<file path="src/rtl/digit_packer.sv">
// -----------------------------------------------------------------------------
// digit_packer
//
// Packs a stream of keypad-style digits into an entry buffer and commits the
// buffer to an output register on enter. The newest digit sits in the least
// significant DIGIT_W bits. Backspace drops the newest digit. Clear empties
// the buffer. A committed value is held in out_value until the consumer takes it.
//
// Optional feature (macro DIGIT_PACKER_BCD_CHECK_EN):
//   When it is defined, digits greater than 9 are rejected with a one-cycle err
//   pulse. When it is undefined, every digit value is accepted and err is tied to 0.
//
// Parameters:
//   DIGIT_W      bits per digit
//   NUM_DIGITS   maximum digits held in the entry buffer (>= 2)
//
// Ports:
//   clk          rising-edge clock
//   reset        asynchronous, active-high reset
//   digit_in     digit value presented
//   digit_valid  digit entry request
//   backspace    remove the newest digit
//   clear        discard the entry buffer
//   enter        commit the entry buffer to out_value
//   out_ready    consumer accepts out_value this cycle
//   acc          live entry buffer (registered)
//   count        number of digits held
//   empty, full  count == 0 and count == NUM_DIGITS
//   out_value    committed number
//   out_valid    out_value holds an unconsumed commit
//   ovf          one-cycle pulse: digit dropped because the buffer was full
//   err          one-cycle pulse: digit rejected as non-BCD
//   state_dbg    FSM state (0 = EMPTY, 1 = ENTRY, 2 = FULL)
//
// Handshake: out_value is transferred on any rising edge where out_valid and
// out_ready are both 1. out_valid then falls, unless an enter is accepted in
// the same cycle. In that case out_valid stays high and carries the new value.
// An enter is accepted only when out_valid is 0, or when out_ready is 1 in
// the same cycle.
//
// Per cycle, at most one request is acted on. The priority is
// clear > enter > backspace > digit_valid. Lower-priority requests in the
// same cycle are dropped silently.
// -----------------------------------------------------------------------------
module digit_packer #(
  parameter int DIGIT_W    = 4,
  parameter int NUM_DIGITS = 4
) (
  input  logic                              clk,
  input  logic                              reset,
  input  logic [DIGIT_W-1:0]                digit_in,
  input  logic                              digit_valid,
  input  logic                              backspace,
  input  logic                              clear,
  input  logic                              enter,
  input  logic                              out_ready,
  output logic [NUM_DIGITS*DIGIT_W-1:0]     acc,
  output logic [$clog2(NUM_DIGITS+1)-1:0]   count,
  output logic                              empty,
  output logic                              full,
  output logic [NUM_DIGITS*DIGIT_W-1:0]     out_value,
  output logic                              out_valid,
  output logic                              ovf,
  output logic                              err,
  output logic [1:0]                        state_dbg
);

  localparam int ACC_W = NUM_DIGITS * DIGIT_W;
  localparam int CNT_W = $clog2(NUM_DIGITS + 1);
  localparam logic [CNT_W-1:0] MAX_CNT = CNT_W'(NUM_DIGITS);

  typedef enum logic [1:0] {
    S_EMPTY = 2'd0,
    S_ENTRY = 2'd1,
    S_FULL  = 2'd2
  } state_t;

  state_t             state_q,     state_d;
  logic [ACC_W-1:0]   acc_q,       acc_d;
  logic [CNT_W-1:0]   count_q,     count_d;
  logic [ACC_W-1:0]   out_value_q, out_value_d;
  logic               out_valid_q, out_valid_d;
  logic               ovf_q,       ovf_d;
`ifdef DIGIT_PACKER_BCD_CHECK_EN
  logic               err_q,       err_d;
`endif

  logic enter_ok;
  assign enter_ok = !out_valid_q || out_ready;

  always_comb begin
    acc_d       = acc_q;
    count_d     = count_q;
    out_value_d = out_value_q;
    out_valid_d = out_valid_q;
    ovf_d       = 1'b0;
`ifdef DIGIT_PACKER_BCD_CHECK_EN
    err_d       = 1'b0;
`endif

    // A consumer transfer empties the output register. An accepted enter
    // below overrides this and reloads the register in the same cycle.
    if (out_valid_q && out_ready) begin
      out_valid_d = 1'b0;
    end

    if (clear) begin
      acc_d   = '0;
      count_d = '0;
    end else if (enter) begin
      // A refused enter still takes the cycle's slot, so nothing else happens.
      if (enter_ok) begin
        out_value_d = acc_q;
        out_valid_d = 1'b1;
        acc_d       = '0;
        count_d     = '0;
      end
    end else if (backspace) begin
      if (count_q != '0) begin
        acc_d   = acc_q >> DIGIT_W;
        count_d = count_q - CNT_W'(1);
      end
    end else if (digit_valid) begin
      // A full buffer wins over the BCD check, so only ovf pulses.
      if (count_q == MAX_CNT) begin
        ovf_d = 1'b1;
`ifdef DIGIT_PACKER_BCD_CHECK_EN
      end else if (32'(digit_in) > 32'd9) begin
        err_d = 1'b1;
`endif
      end else begin
        acc_d   = {acc_q[ACC_W-DIGIT_W-1:0], digit_in};
        count_d = count_q + CNT_W'(1);
      end
    end

    // The state always follows the next count, so the two cannot diverge.
    if (count_d == '0) begin
      state_d = S_EMPTY;
    end else if (count_d == MAX_CNT) begin
      state_d = S_FULL;
    end else begin
      state_d = S_ENTRY;
    end
  end

  always_ff @(posedge clk or posedge reset) begin
    if (reset) begin
      state_q     <= S_EMPTY;
      acc_q       <= '0;
      count_q     <= '0;
      out_value_q <= '0;
      out_valid_q <= 1'b0;
      ovf_q       <= 1'b0;
`ifdef DIGIT_PACKER_BCD_CHECK_EN
      err_q       <= 1'b0;
`endif
    end else begin
      state_q     <= state_d;
      acc_q       <= acc_d;
      count_q     <= count_d;
      out_value_q <= out_value_d;
      out_valid_q <= out_valid_d;
      ovf_q       <= ovf_d;
`ifdef DIGIT_PACKER_BCD_CHECK_EN
      err_q       <= err_d;
`endif
    end
  end

  assign acc       = acc_q;
  assign count     = count_q;
  assign empty     = (state_q == S_EMPTY);
  assign full      = (state_q == S_FULL);
  assign out_value = out_value_q;
  assign out_valid = out_valid_q;
  assign ovf       = ovf_q;
  assign state_dbg = state_q;
`ifdef DIGIT_PACKER_BCD_CHECK_EN
  assign err       = err_q;
`else
  assign err       = 1'b0;
`endif

endmodule
</file>
<file path="config.mk">
export PLATFORM = ihp-sg13g2
export DESIGN_NAME = digit_packer
export DESIGN_NICKNAME = d
export VERILOG_FILES = /design/src/rtl/digit_packer.sv
export SDC_FILE = /design/constraint.sdc
export NUM_CORES = 1
export LEC_CHECK = 0
export BUFFER_PORTS_ARGS = -buffer_cell sg13g2_buf_1
export CAP_MARGIN = 30
export CELL_PAD_IN_SITES_DETAIL_PLACEMENT = 1
export CELL_PAD_IN_SITES_GLOBAL_PLACEMENT = 2
export CORE_MARGIN = 20
export CORE_UTILIZATION = 40
export DETAILED_ROUTE_END_ITERATION = 8
export PLACE_DENSITY = 0.9
export SETUP_SLACK_MARGIN = 0.5
export SLEW_MARGIN = 10
export SYNTH_ARGS = -nofsm -noshare
export SYNTH_HDL_FRONTEND = slang
export SYNTH_SLANG_ARGS = --single-unit
</file>
<file path="constraint.sdc">
create_clock -name clk -period 2.8 [get_ports clk]
set_clock_uncertainty 0.05 [all_clocks]
set_input_delay 0.56 -clock clk [delete_from_list [all_inputs] [get_ports clk]]
set_output_delay 0.56 -clock clk [all_outputs]
set_load 0.01 [all_outputs]
</file>
Word-level counts from Yosys, hierarchy flattened

Cells that the tools add are included.
W data, S select, Z words.

Bits in registers: 39
Output and inout bits: 42

$add $sub $neg: 2
Equal/unequal tests: 6
Muxes and demuxes: 25
Bitwise gates (word level): 1
Reduce and logical (&&, ||, !) cells: 9

Operator list:

| operator              | number |
|---|---|
| $mux W16              | 7 |
| $mux W3               | 7 |
| $mux W1               | 9 |
| $eq A3 B3 Y1 const B  | 2 |
| $mux W2               | 2 |
| $ne A4 B1 Y1 const B  | 1 |
| $ne A4 B4 Y1 const B  | 1 |
| $reduce_and A4 Y1     | 1 |
| $reduce_bool A4 Y1    | 1 |
| $add A3 B1 Y3 const B | 1 |
| $logic_not A3 Y1      | 1 |
| $ne A3 B2 Y1 const B  | 1 |
| $reduce_and A3 Y1     | 1 |
| $reduce_bool A3 Y1    | 1 |
| $sub A3 B1 Y3 const B | 1 |
| $eq A2 B2 Y1 const B  | 1 |
| $logic_not A2 Y1      | 1 |
| $logic_and A1 B1 Y1   | 1 |
| $logic_not A1 Y1      | 1 |
| $logic_or A1 B1 Y1    | 1 |
| $not A1 Y1            | 1 |

Depth between registers and ports, before layout

Gate-level depths: netlist of run 1.

Depth after elaboration: 9
Depth in mapped cells: 7
Mapped depth without buffers: 4

Worst setup path before layout of run 1

No wires, ideal clock.

Path kind: input-to-reg
Start: in enter
End: reg out_value_q[10], in the netlist out_value[10]
Setup time: 0.122 ns
Arrival time: 1.228 ns
Path slack: 1.400 ns
Cell stages on the path: 5
Cell sequence: nor2b_2 nor2b_1 buf_2 buf_2 mux2_1

Longest elaborated chain between the ends: 1

Ends and longest elaborated chain:

| element                     | RTL line | source |
|---|---|---|
| from (decl)                 | 55       | `input logic enter,` |
| $reduce_and A3 Y1 (no line) | --       |  |
| to (signal assigned)        | 162      | `out_value_q <= out_value_d;` |
| to (decl)                   | 81       | `logic [ACC_W-1:0] out_value_q, out_value_d;` |

No other way between the ends.
A chain may end at the register's enable or synchronous reset.

Worst setup path after layout of run 1

Start: in backspace
End: reg acc_q[5], in the netlist acc[5]

Longest elaborated chain between the ends: 3
Elaborated cells between the ends (all ways): 7

Ends and longest elaborated chain:

| element              | RTL line | source |
|---|---|---|
| from (decl)          | 53       | `input logic backspace,` |
| $mux W16             | 118      | `end else if (backspace) begin` |
| $mux W16             | 110      | `end else if (enter) begin` |
| $mux W16             | 107      | `if (clear) begin` |
| to (signal assigned) | 150      | `acc_q <= '0;` |
| to (signal assigned) | 160      | `acc_q <= acc_d;` |
| to (decl)            | 79       | `logic [ACC_W-1:0] acc_q, acc_d;` |

Several ways; a longest one is shown, not always the timed one.

==> metrics.cfg, run 1 <==
[outcome]
status=completed

[worst_setup_path]
crit_start=backspace
cpMostUsedCell=buf_1
timing.critical_path.slowest_cell_delay_ns=0.30
critPathMaxFanout=8
crit_arrival_ns=1.81
worstSetupStartpointType=input pin
r2r_cells=4
cp_slowest_cell=a221oi_1
crit_type=in2reg
cp.required_ns=2.86
crit_chain=buf_1 -> buf_1 -> nor2b_1 -> a221oi_1 -> o21ai_1 -> buf_1 -> a21o_1
endpoint_kind=flip-flop
worstReg2RegStart=out_valid$_DFF_PP0_

[clock_tree]
cts-buffers-inserted=9
htreeDepth=3
clock_latency_ns=0.22
clkTransAtPathRegs_ns=0.04
cts.sinks=39
postCtsSetupBuffers=0
ctsHoldBuffers=0
cts_tree=done
cts_resized=0
root_buffer=buf_4
clockBufferDepth=2

[yosys]
yosys.area_share.simple_pct=14.54
synth_common_cells=dfrbpq_1 (39), mux2_1 (21), a21o_1 (19)
syn_area_per_cell_um2=21.94
ys_top_cells_by_area=dfrbpq_1 (54%), mux2_1 (11%), a21o_1 (6.8%)
synth_cell_types=32
netlist.top_cell.by_area=dfrbpq_1
synth_warnings=1
synth_seq_cells=39
synth.most_common_cell=dfrbpq_1
netlist_area_um2=3533
synth.area.mux_share_pct=14.74
synth_flop_cell=dfrbpq_1
seq_area_frac_synth_pct=54.08
synth-xor-area-share_pct=0.8218
syn_nets=172
synth.top_cell.area_share_pct=54.08
syn_inst=161
synth_compound_gate_area_share_pct=8.628
synth_comb_area_leader=multiplexers

[routing]
drt-total-wl_um=6958
drtIter0Drc=74
routed_via_density=6.083
ant_nets=0
drt-pass1-iter-count=4
routedWlPerCell_um=30.52
drc=0
num_vias=1387

[global_route]
grt_busiest_layer=Metal2
grt_use_total_pct=5.572
grt_max_degree=9
antenna_found_initial=0
grt.overflow.total=0
grt_pass1_wl_um=10780
gr-usage-metal3_pct=8.488
grtUsagemetal2_pct=14.58
grt_pass1_vias=1543
use_metal4_pct=0

[finish]
final_core_util_pct=46.60
n_antenna_cell=0
multi_input_area_um2=1368
drive_gt1_share_pct=9.649
fillers=571
layoutNonFillerInstCount=228
regArea_um2=1911
area_delta_synth_final_pct=12.02
final_nets=240
final_area_um2=3957

[timing]
slew_violations=0
whs_ns=0.2666
hold_viol=0
post-route-min-period_ns=1.752
fmaxAchievable_mhz=570.9
fin_crit_sh_pct=62.56
finalSetupViolations=0
worst_slew_pin_slew_ns=0.4238
final.setup.tns_ns=0
drv_fanout=0
fin_ws_ns=1.048
relSlewSlack_pct=83.10
rsz0062_at_grt=no

[placement]
gp_congestion=0.4821
io_buffers=51
place_ws_ns=0.8031
hpwlAfterDp_um=5556
placed_area_um2=3821
dp.cells=218

[power]
leakage_nw=280.9
pwr-share-comb_pct=5.6
total_power_mw=1.062
p_sw_share_pct=14.96
ir_drop_uv=3310
p_clk_share_pct=22.8
intPower_uw=902.7
p_sw_uw=158.8
cellPowerDensity_nw_per_um2=268.3
seqPwrFrac_pct=71.7

[die]
core_um2=8491
io_pins=53
dieHeight_um=134.0
start_util_pct=41.60
fp-row-count=24
die_area_um2=17950
fp.dieW_um=134.0
taps=0

[job]
max-cap-violations=0

[hold_path]
holdPathStages=1
min_path_type=reg2reg
worstHoldStart=out_value[13]$_DFFE_PP0P_

-- power groups by stage --
| stage | combinational (mW) | clock [mW] | sequential, mW |
|---|---|---|---|
| global placement | 0.0583 | 0 | 0.770 |
| detailed placement | 0.0596 | 0 | 0.770 |
| finish | 0.0590 | 0.242 | 0.761 |
| CTS | 0.0599 | 0.247 | 0.761 |
| global route | 0.0650 | 0.267 | 0.761 |
| floorplan | 0.0433 | 0 | 0.771 |
-- final cells by class --
class,instances,area share (%)
flip-flops and latches,39,48.28
multi-input cells,103,34.57
repair buffers,69,12.70
clock buffers,9,3.301
inverters,6,0.8253
tie cells,1,0.1834
clock inverters,1,0.1376
-- path summary, 6_finish.rpt --
check                                            endpoint  slack [ns]
worst max-delay path                   acc[5]$_DFFE_PP0P_        1.05
worst min-delay path            out_value[13]$_DFFE_PP0P_        0.27
worst max register to register   out_value[3]$_DFFE_PP0P_        1.47
worst min register to register  out_value[13]$_DFFE_PP0P_        0.27
max in group asynchronous        out_value[9]$_DFFE_PP0P_        1.65
min in group asynchronous        out_value[7]$_DFFE_PP0P_        0.63
-- layer usage --
| metal | wire [µm] | vias to the layer above |
|---|---|---|
| Metal4 | 52 | 0 |
| Metal2 | 3875 | 645 |
| Metal3 | 3029 | 12 |
| Metal5 | 0 | - |
| Metal1 | - | 730 |
-- cells in the final DEF, fill, tap and decap left out --
master,synthesis,layout
a21o_1,19,19
a221oi_1,3,3
a22oi_1,1,1
and2_1,3,3
and3_1,14,14
and4_1,1,1
buf_1,1,68
buf_2,6,1
buf_4,1,9
dfrbpq_1,39,39
inv_1,6,7
mux2_1,21,21
mux2_2,7,7
nand2_1,2,2
nand2b_1,1,1
nand3_1,1,1
nor2_1,5,5
nor2_2,1,1
nor2b_1,6,6
nor2b_2,2,2
nor3_1,5,5
nor3_2,1,1
nor4_1,2,2
o21ai_1,1,1
or2_1,3,3
or2_2,1,1
or3_1,1,1
tielo,1,1
xnor2_1,1,1
xor2_1,1,1
-- critical path, delay by kind of cell --
kind / cells / cell delay (ns)
buffers and inverters: 3 / 0.52
and+or+nand+nor: 1 / 0.07
AOI/OAI and AO/OA: 3 / 0.65
-- registers in the layout, summed over array words and instances (netlist names) --
| signal | count |
|---|---|
| out_value | 16 |
| count | 3 |
| out_valid | 1 |
| ovf | 1 |
| state_dbg | 2 |
| acc | 16 |
-- cell families after synthesis --
group / count (synthesis)
buf+inv: 18
xor+xnor: 2
compound gates: 24
mux: 28
other cells: 1
flops: 39
simple gates: 49
(Power assumes the default switching activity.)
==> run 2: changes to the inputs <==
CORE_UTILIZATION = 37   (was 40)
PLACE_DENSITY = 0.84   (was 0.9)
clock period = 1.7 ns   (was 2.8 ns; I/O delays follow)
==> metrics.cfg, run 2 (same netlist as run 1, synthesis figures left out) <==
[power]
leakage_nw=322.8  ; +15%
p_clk_share_pct=22.6  ; -0.2 points
cellPowerDensity_nw_per_um2=433.2  ; +61%
p_sw_share_pct=14.92  ; -0.039 points
ir_drop_uv=2104  ; -36%
seqPwrFrac_pct=71.3  ; -0.4 points
p_sw_uw=262.3  ; +65%
pwr-share-comb_pct=6.1  ; +0.5 points
intPower_mw=1.496  ; +66%

[die]
io_pins=53  ; unchanged
dieHeight_um=137.7  ; +2.8%
start_util_pct=38.36  ; -3.2 points
fp.dieW_um=137.7  ; +2.8%
fp-row-count=25  ; +4.2%
taps=0  ; unchanged
die_area_um2=18960  ; +5.7%
core_um2=9208  ; +8.4%

[finish]
area_delta_synth_final_pct=14.89
final_nets=247  ; +2.9%
final_common_cell=buf_1
final_area_um2=4059  ; +2.6%
fillers=610  ; +6.8%
drive_gt1_share_pct=14.04  ; +4.4 points
layout_common_cells=buf_1 (68), dfrbpq_1 (37), mux2_1 (21)
n_antenna_cell=0  ; unchanged

[global_route]
grt_pass1_wl_um=10940  ; +1.5%
grt_pass1_vias=1606  ; +4.1%
antenna_found_initial=0  ; unchanged
grt_max_degree=9  ; unchanged
grt_use_total_pct=5.218  ; -0.35 points
grt.overflow.total=0  ; unchanged

[worst_setup_path]
crit_chain=buf_1 -> buf_1 -> buf_2 -> mux2_2 -> and3_1 -> a21o_1
worst_path_dominant_cell_family=buffers and inverters
cp_slowest_cell=buf_1
timing.critical_path.slowest_cell_delay_ns=0.20  ; -0.10 ns
critPathMaxFanout=7  ; -1
crit_type=in2reg
crit_arrival_ns=1.21  ; -0.60 ns
worstSetupStartpointType=input pin
cpMostUsedCell=buf_1
critPathBufInv=3  ; unchanged
endpoint_kind=flip-flop
cp.required_ns=1.76  ; -1.10 ns

[clock_tree]
clock_latency_ns=0.23  ; about the same
htreeDepth=3  ; unchanged
clockBufferDepth=2  ; unchanged
cts.sinks=39  ; unchanged
cts_tree=done
root_buffer=buf_4
cts-buffers-inserted=9  ; unchanged
clkTransAtPathRegs_ns=0.04  ; about the same

[timing]
drv_fanout=0  ; unchanged
slew_violations=0  ; unchanged
final.setup.tns_ns=0  ; unchanged
post-route-min-period_ns=1.145
fmaxAchievable_mhz=873.2
hold_viol=0  ; unchanged
fin_crit_sh_pct=67.37
rsz0062_at_grt=no
finalSetupViolations=0  ; unchanged
relSlewSlack_pct=91.65  ; +8.6 points
worst_slew_pin_slew_ns=0.2093  ; -0.2145 ns

[routing]
routed_via_density=6.017  ; -1.1%
drc=0  ; unchanged
wl_metal4_um=46  ; -12%
drt-total-wl_um=6807  ; -2.2%
drtIter0Drc=71  ; -4.1%
wl_metal3_um=3150  ; +4.0%
drt-pass1-iter-count=4  ; unchanged
ant_nets=0  ; unchanged
wl_metal2_um=3610  ; -6.8%
num_vias=1414  ; +1.9%
routedWlPerCell_um=28.97  ; -5.1%

[placement]
gp_congestion=0.5292  ; +9.8%
placed_area_um2=3885  ; +1.7%
hpwlAfterDp_um=5338  ; -3.9%
io_buffers=51  ; unchanged

[outcome]
status=completed

[hold_path]
min_path_type=reg2reg

[job]
max-cap-violations=0  ; unchanged

==> run 2: cell types whose count changed in the layout (fill, tap and decap cells not counted) <==
cell      previous run  this run
buf_2                1         6
buf_8                0         2
dfrbpq_1            39        37
dfrbpq_2             0         2
inv_1                7         6
inv_2                0         1
nor2b_1              6         5
nor2b_2              2         3
==> run 2: cell type report <==
cell class                 count  area (µm²)  area share, %
inverter                       6       34.47         0.8494
tie                            1       7.258         0.1788
clock buffer                   9       130.6          3.219
sequential                    39        1914          47.16
timing repair buffer          76       595.1          14.66
multi-input combinational    103        1372          33.80
clock inverter                 1       5.443         0.1341
==> run 2: repair_timing <==
action,in CTS,in global routing
setup endpoints to repair,25,16
pin swaps,1,2
setup buffers,1,2
hold buffers,0,0
resized for setup,3,5
==> run 2: power groups by stage <==
stage          registers (mW)  logic, mW  clock network (mW)
2_1_floorplan            1.27     0.0714                   0
3_3_place_gp             1.27      0.103                   0
3_5_place_dp             1.27      0.104                   0
4_1_cts                  1.25      0.106               0.414
5_1_grt                  1.25      0.118               0.445
6_report                 1.25      0.107               0.397
==> run 2: per-layer routing <==
layer   vias to the layer above  track usage (%)  part of all wire (%)
Metal2                      658            12.73                    53
Metal3                       13            8.619                    46
Metal4                        0                0                  0.68
Metal5                        -                0                     0
Metal1                      743                -                     -
==> run 2: metrics by stage <==
stage	setup WS, ns	hold WS, ns	cells	power, mW	util, %
floorplan	0.5201	0.2748	161	1.341	-
global placement	0.2617	0.2562	222	1.371	42.19
detailed placement	0.2254	0.2589	222	1.373	42.19
CTS	0.5085	0.2716	233	1.774	43.82
global route	0.5003	0.2759	235	1.816	44.08
finish	0.5548	0.2668	235	1.758	44.08
==> run 2: worst paths after layout <==
kind,cells after the start,startpoint,slack [ns],endpoint
setup / recovery,6,backspace,0.55,acc[8]$_DFFE_PP0P_
hold / removal,1,out_value[8]$_DFFE_PP0P_,0.27,out_value[8]$_DFFE_PP0P_
setup reg to reg,6,count[2]$_DFF_PP0_,0.61,acc[4]$_DFFE_PP0P_
hold reg to reg,1,out_value[8]$_DFFE_PP0P_,0.27,out_value[8]$_DFFE_PP0P_
max in group asynchronous,4,reset,0.84,out_value[7]$_DFFE_PP0P_
min in group asynchronous,3,reset,0.47,count[2]$_DFF_PP0_
==> run 3: changes to the inputs <==
clock period = 1.1 ns   (was 1.7 ns; I/O delays follow)
==> metrics.cfg, run 3 (same netlist as run 1, synthesis figures left out) <==
[outcome]
status=completed

[die]
fp.dieW_um=137.7  ; unchanged
die_area_um2=18960  ; unchanged
io_pins=53  ; unchanged
taps=0  ; unchanged
start_util_pct=38.36  ; unchanged
fp-row-count=25  ; unchanged
core_um2=9208  ; unchanged
dieHeight_um=137.7  ; unchanged

[finish]
final_common_cell=buf_1
area_delta_synth_final_pct=46.74
layout_common_cells=buf_1 (64), buf_2 (38), buf_8 (32)
drive_gt1_share_pct=43.24  ; +29 points
n_antenna_cell=0  ; unchanged
fillers=571  ; -6.4%
final_area_um2=5184  ; +28%
final_core_util_pct=56.30  ; +12 points
final_nets=302  ; +22%
layoutNonFillerInstCount=296  ; +26%

[power]
p_sw_uw=460.9  ; +76%
p_clk_share_pct=24.7  ; +2.1 points
intPower_mw=2.431  ; +63%
ir_drop_uv=3565  ; +69%
cellPowerDensity_nw_per_um2=557.9  ; +29%
pwr-share-comb_pct=8.2  ; +2.1 points
leakage_nw=273.5  ; -15%
seqPwrFrac_pct=67.1  ; -4.2 points
p_sw_share_pct=15.94  ; +1.0 points

[routing]
ant_nets=0  ; unchanged
drt-pass1-iter-count=4  ; unchanged
drt-total-wl_um=8937  ; +31%
drc=0  ; unchanged
routed_via_density=5.598  ; -7.0%
routedWlPerCell_um=30.19  ; +4.2%
num_vias=1657  ; +17%
drtIter0Drc=77  ; +8.5%

[placement]
place_ws_ns=-0.06062  ; -0.2860 ns
dp.cells=228  ; +2.7%
hpwlAfterDp_um=5658  ; +6.0%
placed_area_um2=4052  ; +4.3%
gp_congestion=0.5321  ; +0.55%
io_buffers=51  ; unchanged

[job]
max-cap-violations=0  ; unchanged

[global_route]
grt_max_degree=9  ; unchanged
grt_use_total_pct=6.410  ; +1.2 points
antenna_found_initial=0  ; unchanged
grt_pass1_wl_um=13110  ; +20%
grt.overflow.total=0  ; unchanged
grt_pass1_vias=1779  ; +11%

[clock_tree]
cts_tree=done
ctsHoldBuffers=0  ; unchanged
clock_latency_ns=0.22  ; about the same
cts.sinks=39  ; unchanged
htreeDepth=3  ; unchanged
clockBufferDepth=2  ; unchanged
clkTransAtPathRegs_ns=0.04  ; about the same
root_buffer=buf_4
cts-buffers-inserted=9  ; unchanged

[timing]
fmaxAchievable_mhz=919.0
post-route-min-period_ns=1.088
finalSetupViolations=0  ; unchanged
final.setup.tns_ns=0  ; unchanged
rsz0062_at_grt=yes
worst_slew_pin_slew_ns=0.2123  ; +0.002995 ns
hold_viol=0  ; unchanged
fin_ws_ns=0.01181  ; -0.5429 ns
fin_crit_sh_pct=98.93
slew_violations=0  ; unchanged
drv_fanout=0  ; unchanged
relSlewSlack_pct=91.53  ; -0.12 points

[worst_setup_path]
worstSetupStartpointType=flip-flop
endpoint_kind=flip-flop
critPathMaxFanout=5  ; -2
cp.required_ns=1.13  ; -0.63 ns
critPathBufInv=2  ; -1
crit_arrival_ns=1.12  ; -0.09 ns
crit_chain=buf_1 -> buf_8 -> xor2_1 -> a221oi_1 -> nor2_2 -> nor4_2
timing.critical_path.slowest_cell_delay_ns=0.21  ; about the same
cp_slowest_cell=dfrbpq_2
crit_type=reg2reg
worst_path_dominant_cell_family=simple AND/OR/NAND/NOR gates
r2r_cells=6  ; unchanged
cp_num_cells=6  ; unchanged

[hold_path]
min_path_type=in2async

run 3: cell types whose count changed in the layout (fill, tap and decap cells not counted), sizes merged:
cell | before | now
buf | 85 | 146
run 3: final timing paths:
path | startpoint | to | slack (ns)
hold / removal | reset | acc[7]$_DFFE_PP0P_ | 0.20
setup reg to reg | count[1]$_DFF_PP0_ | state_dbg[1]$_DFF_PP0_ | 0.01
min in group clk | out_ready | out_valid$_DFF_PP0_ | 0.20
setup / recovery | count[1]$_DFF_PP0_ | state_dbg[1]$_DFF_PP0_ | 0.01
max in group asynchronous | reset | out_value[7]$_DFFE_PP0P_ | 0.59
hold reg to reg | out_value[11]$_DFFE_PP0P_ | out_value[11]$_DFFE_PP0P_ | 0.30
run 3: power groups by stage:
| stage | combinational, mW | sequential [mW] | clock (mW) |
|---|---|---|---|
| global placement | 0.188 | 1.96 | 0 |
| floorplan | 0.130 | 1.96 | 0 |
| finish | 0.236 | 1.94 | 0.714 |
| CTS | 0.227 | 1.94 | 0.722 |
| global route | 0.251 | 1.94 | 0.794 |
| detailed placement | 0.191 | 1.96 | 0 |
run 3: repair_timing:
item,4_1_cts,5_1_grt
pin swaps,18,5
gates resized for setup,87,16
setup buffers,40,12
setup endpoints to repair,87,84
run 3: cell type report:
cell class	instances	area [µm²]	share of cell area, %
sequential	39	1954	37.70
timing repair buffer	131	1595	30.77
multi-input combinational	103	1410	27.20
clock buffer	15	174.2	3.360
inverter	6	38.10	0.7350
tie	1	7.258	0.1400
clock inverter	1	5.443	0.1050
run 3: metal layers:
layer	vias up	GRT usage, %	wire length (µm)
Metal1	860	-	-
Metal2	781	17.12	5277
Metal3	16	9.481	3570
Metal4	0	0	89
Metal5	-	0	0
run 3: metrics by stage:
stage	hold slack, ns	power, mW
2_1_floorplan	0.2748	2.094
3_3_place_gp	0.2560	2.150
3_5_place_dp	0.2602	2.154
4_1_cts	0.1877	2.890
5_1_grt	0.1903	2.984
6_report	0.1968	2.892
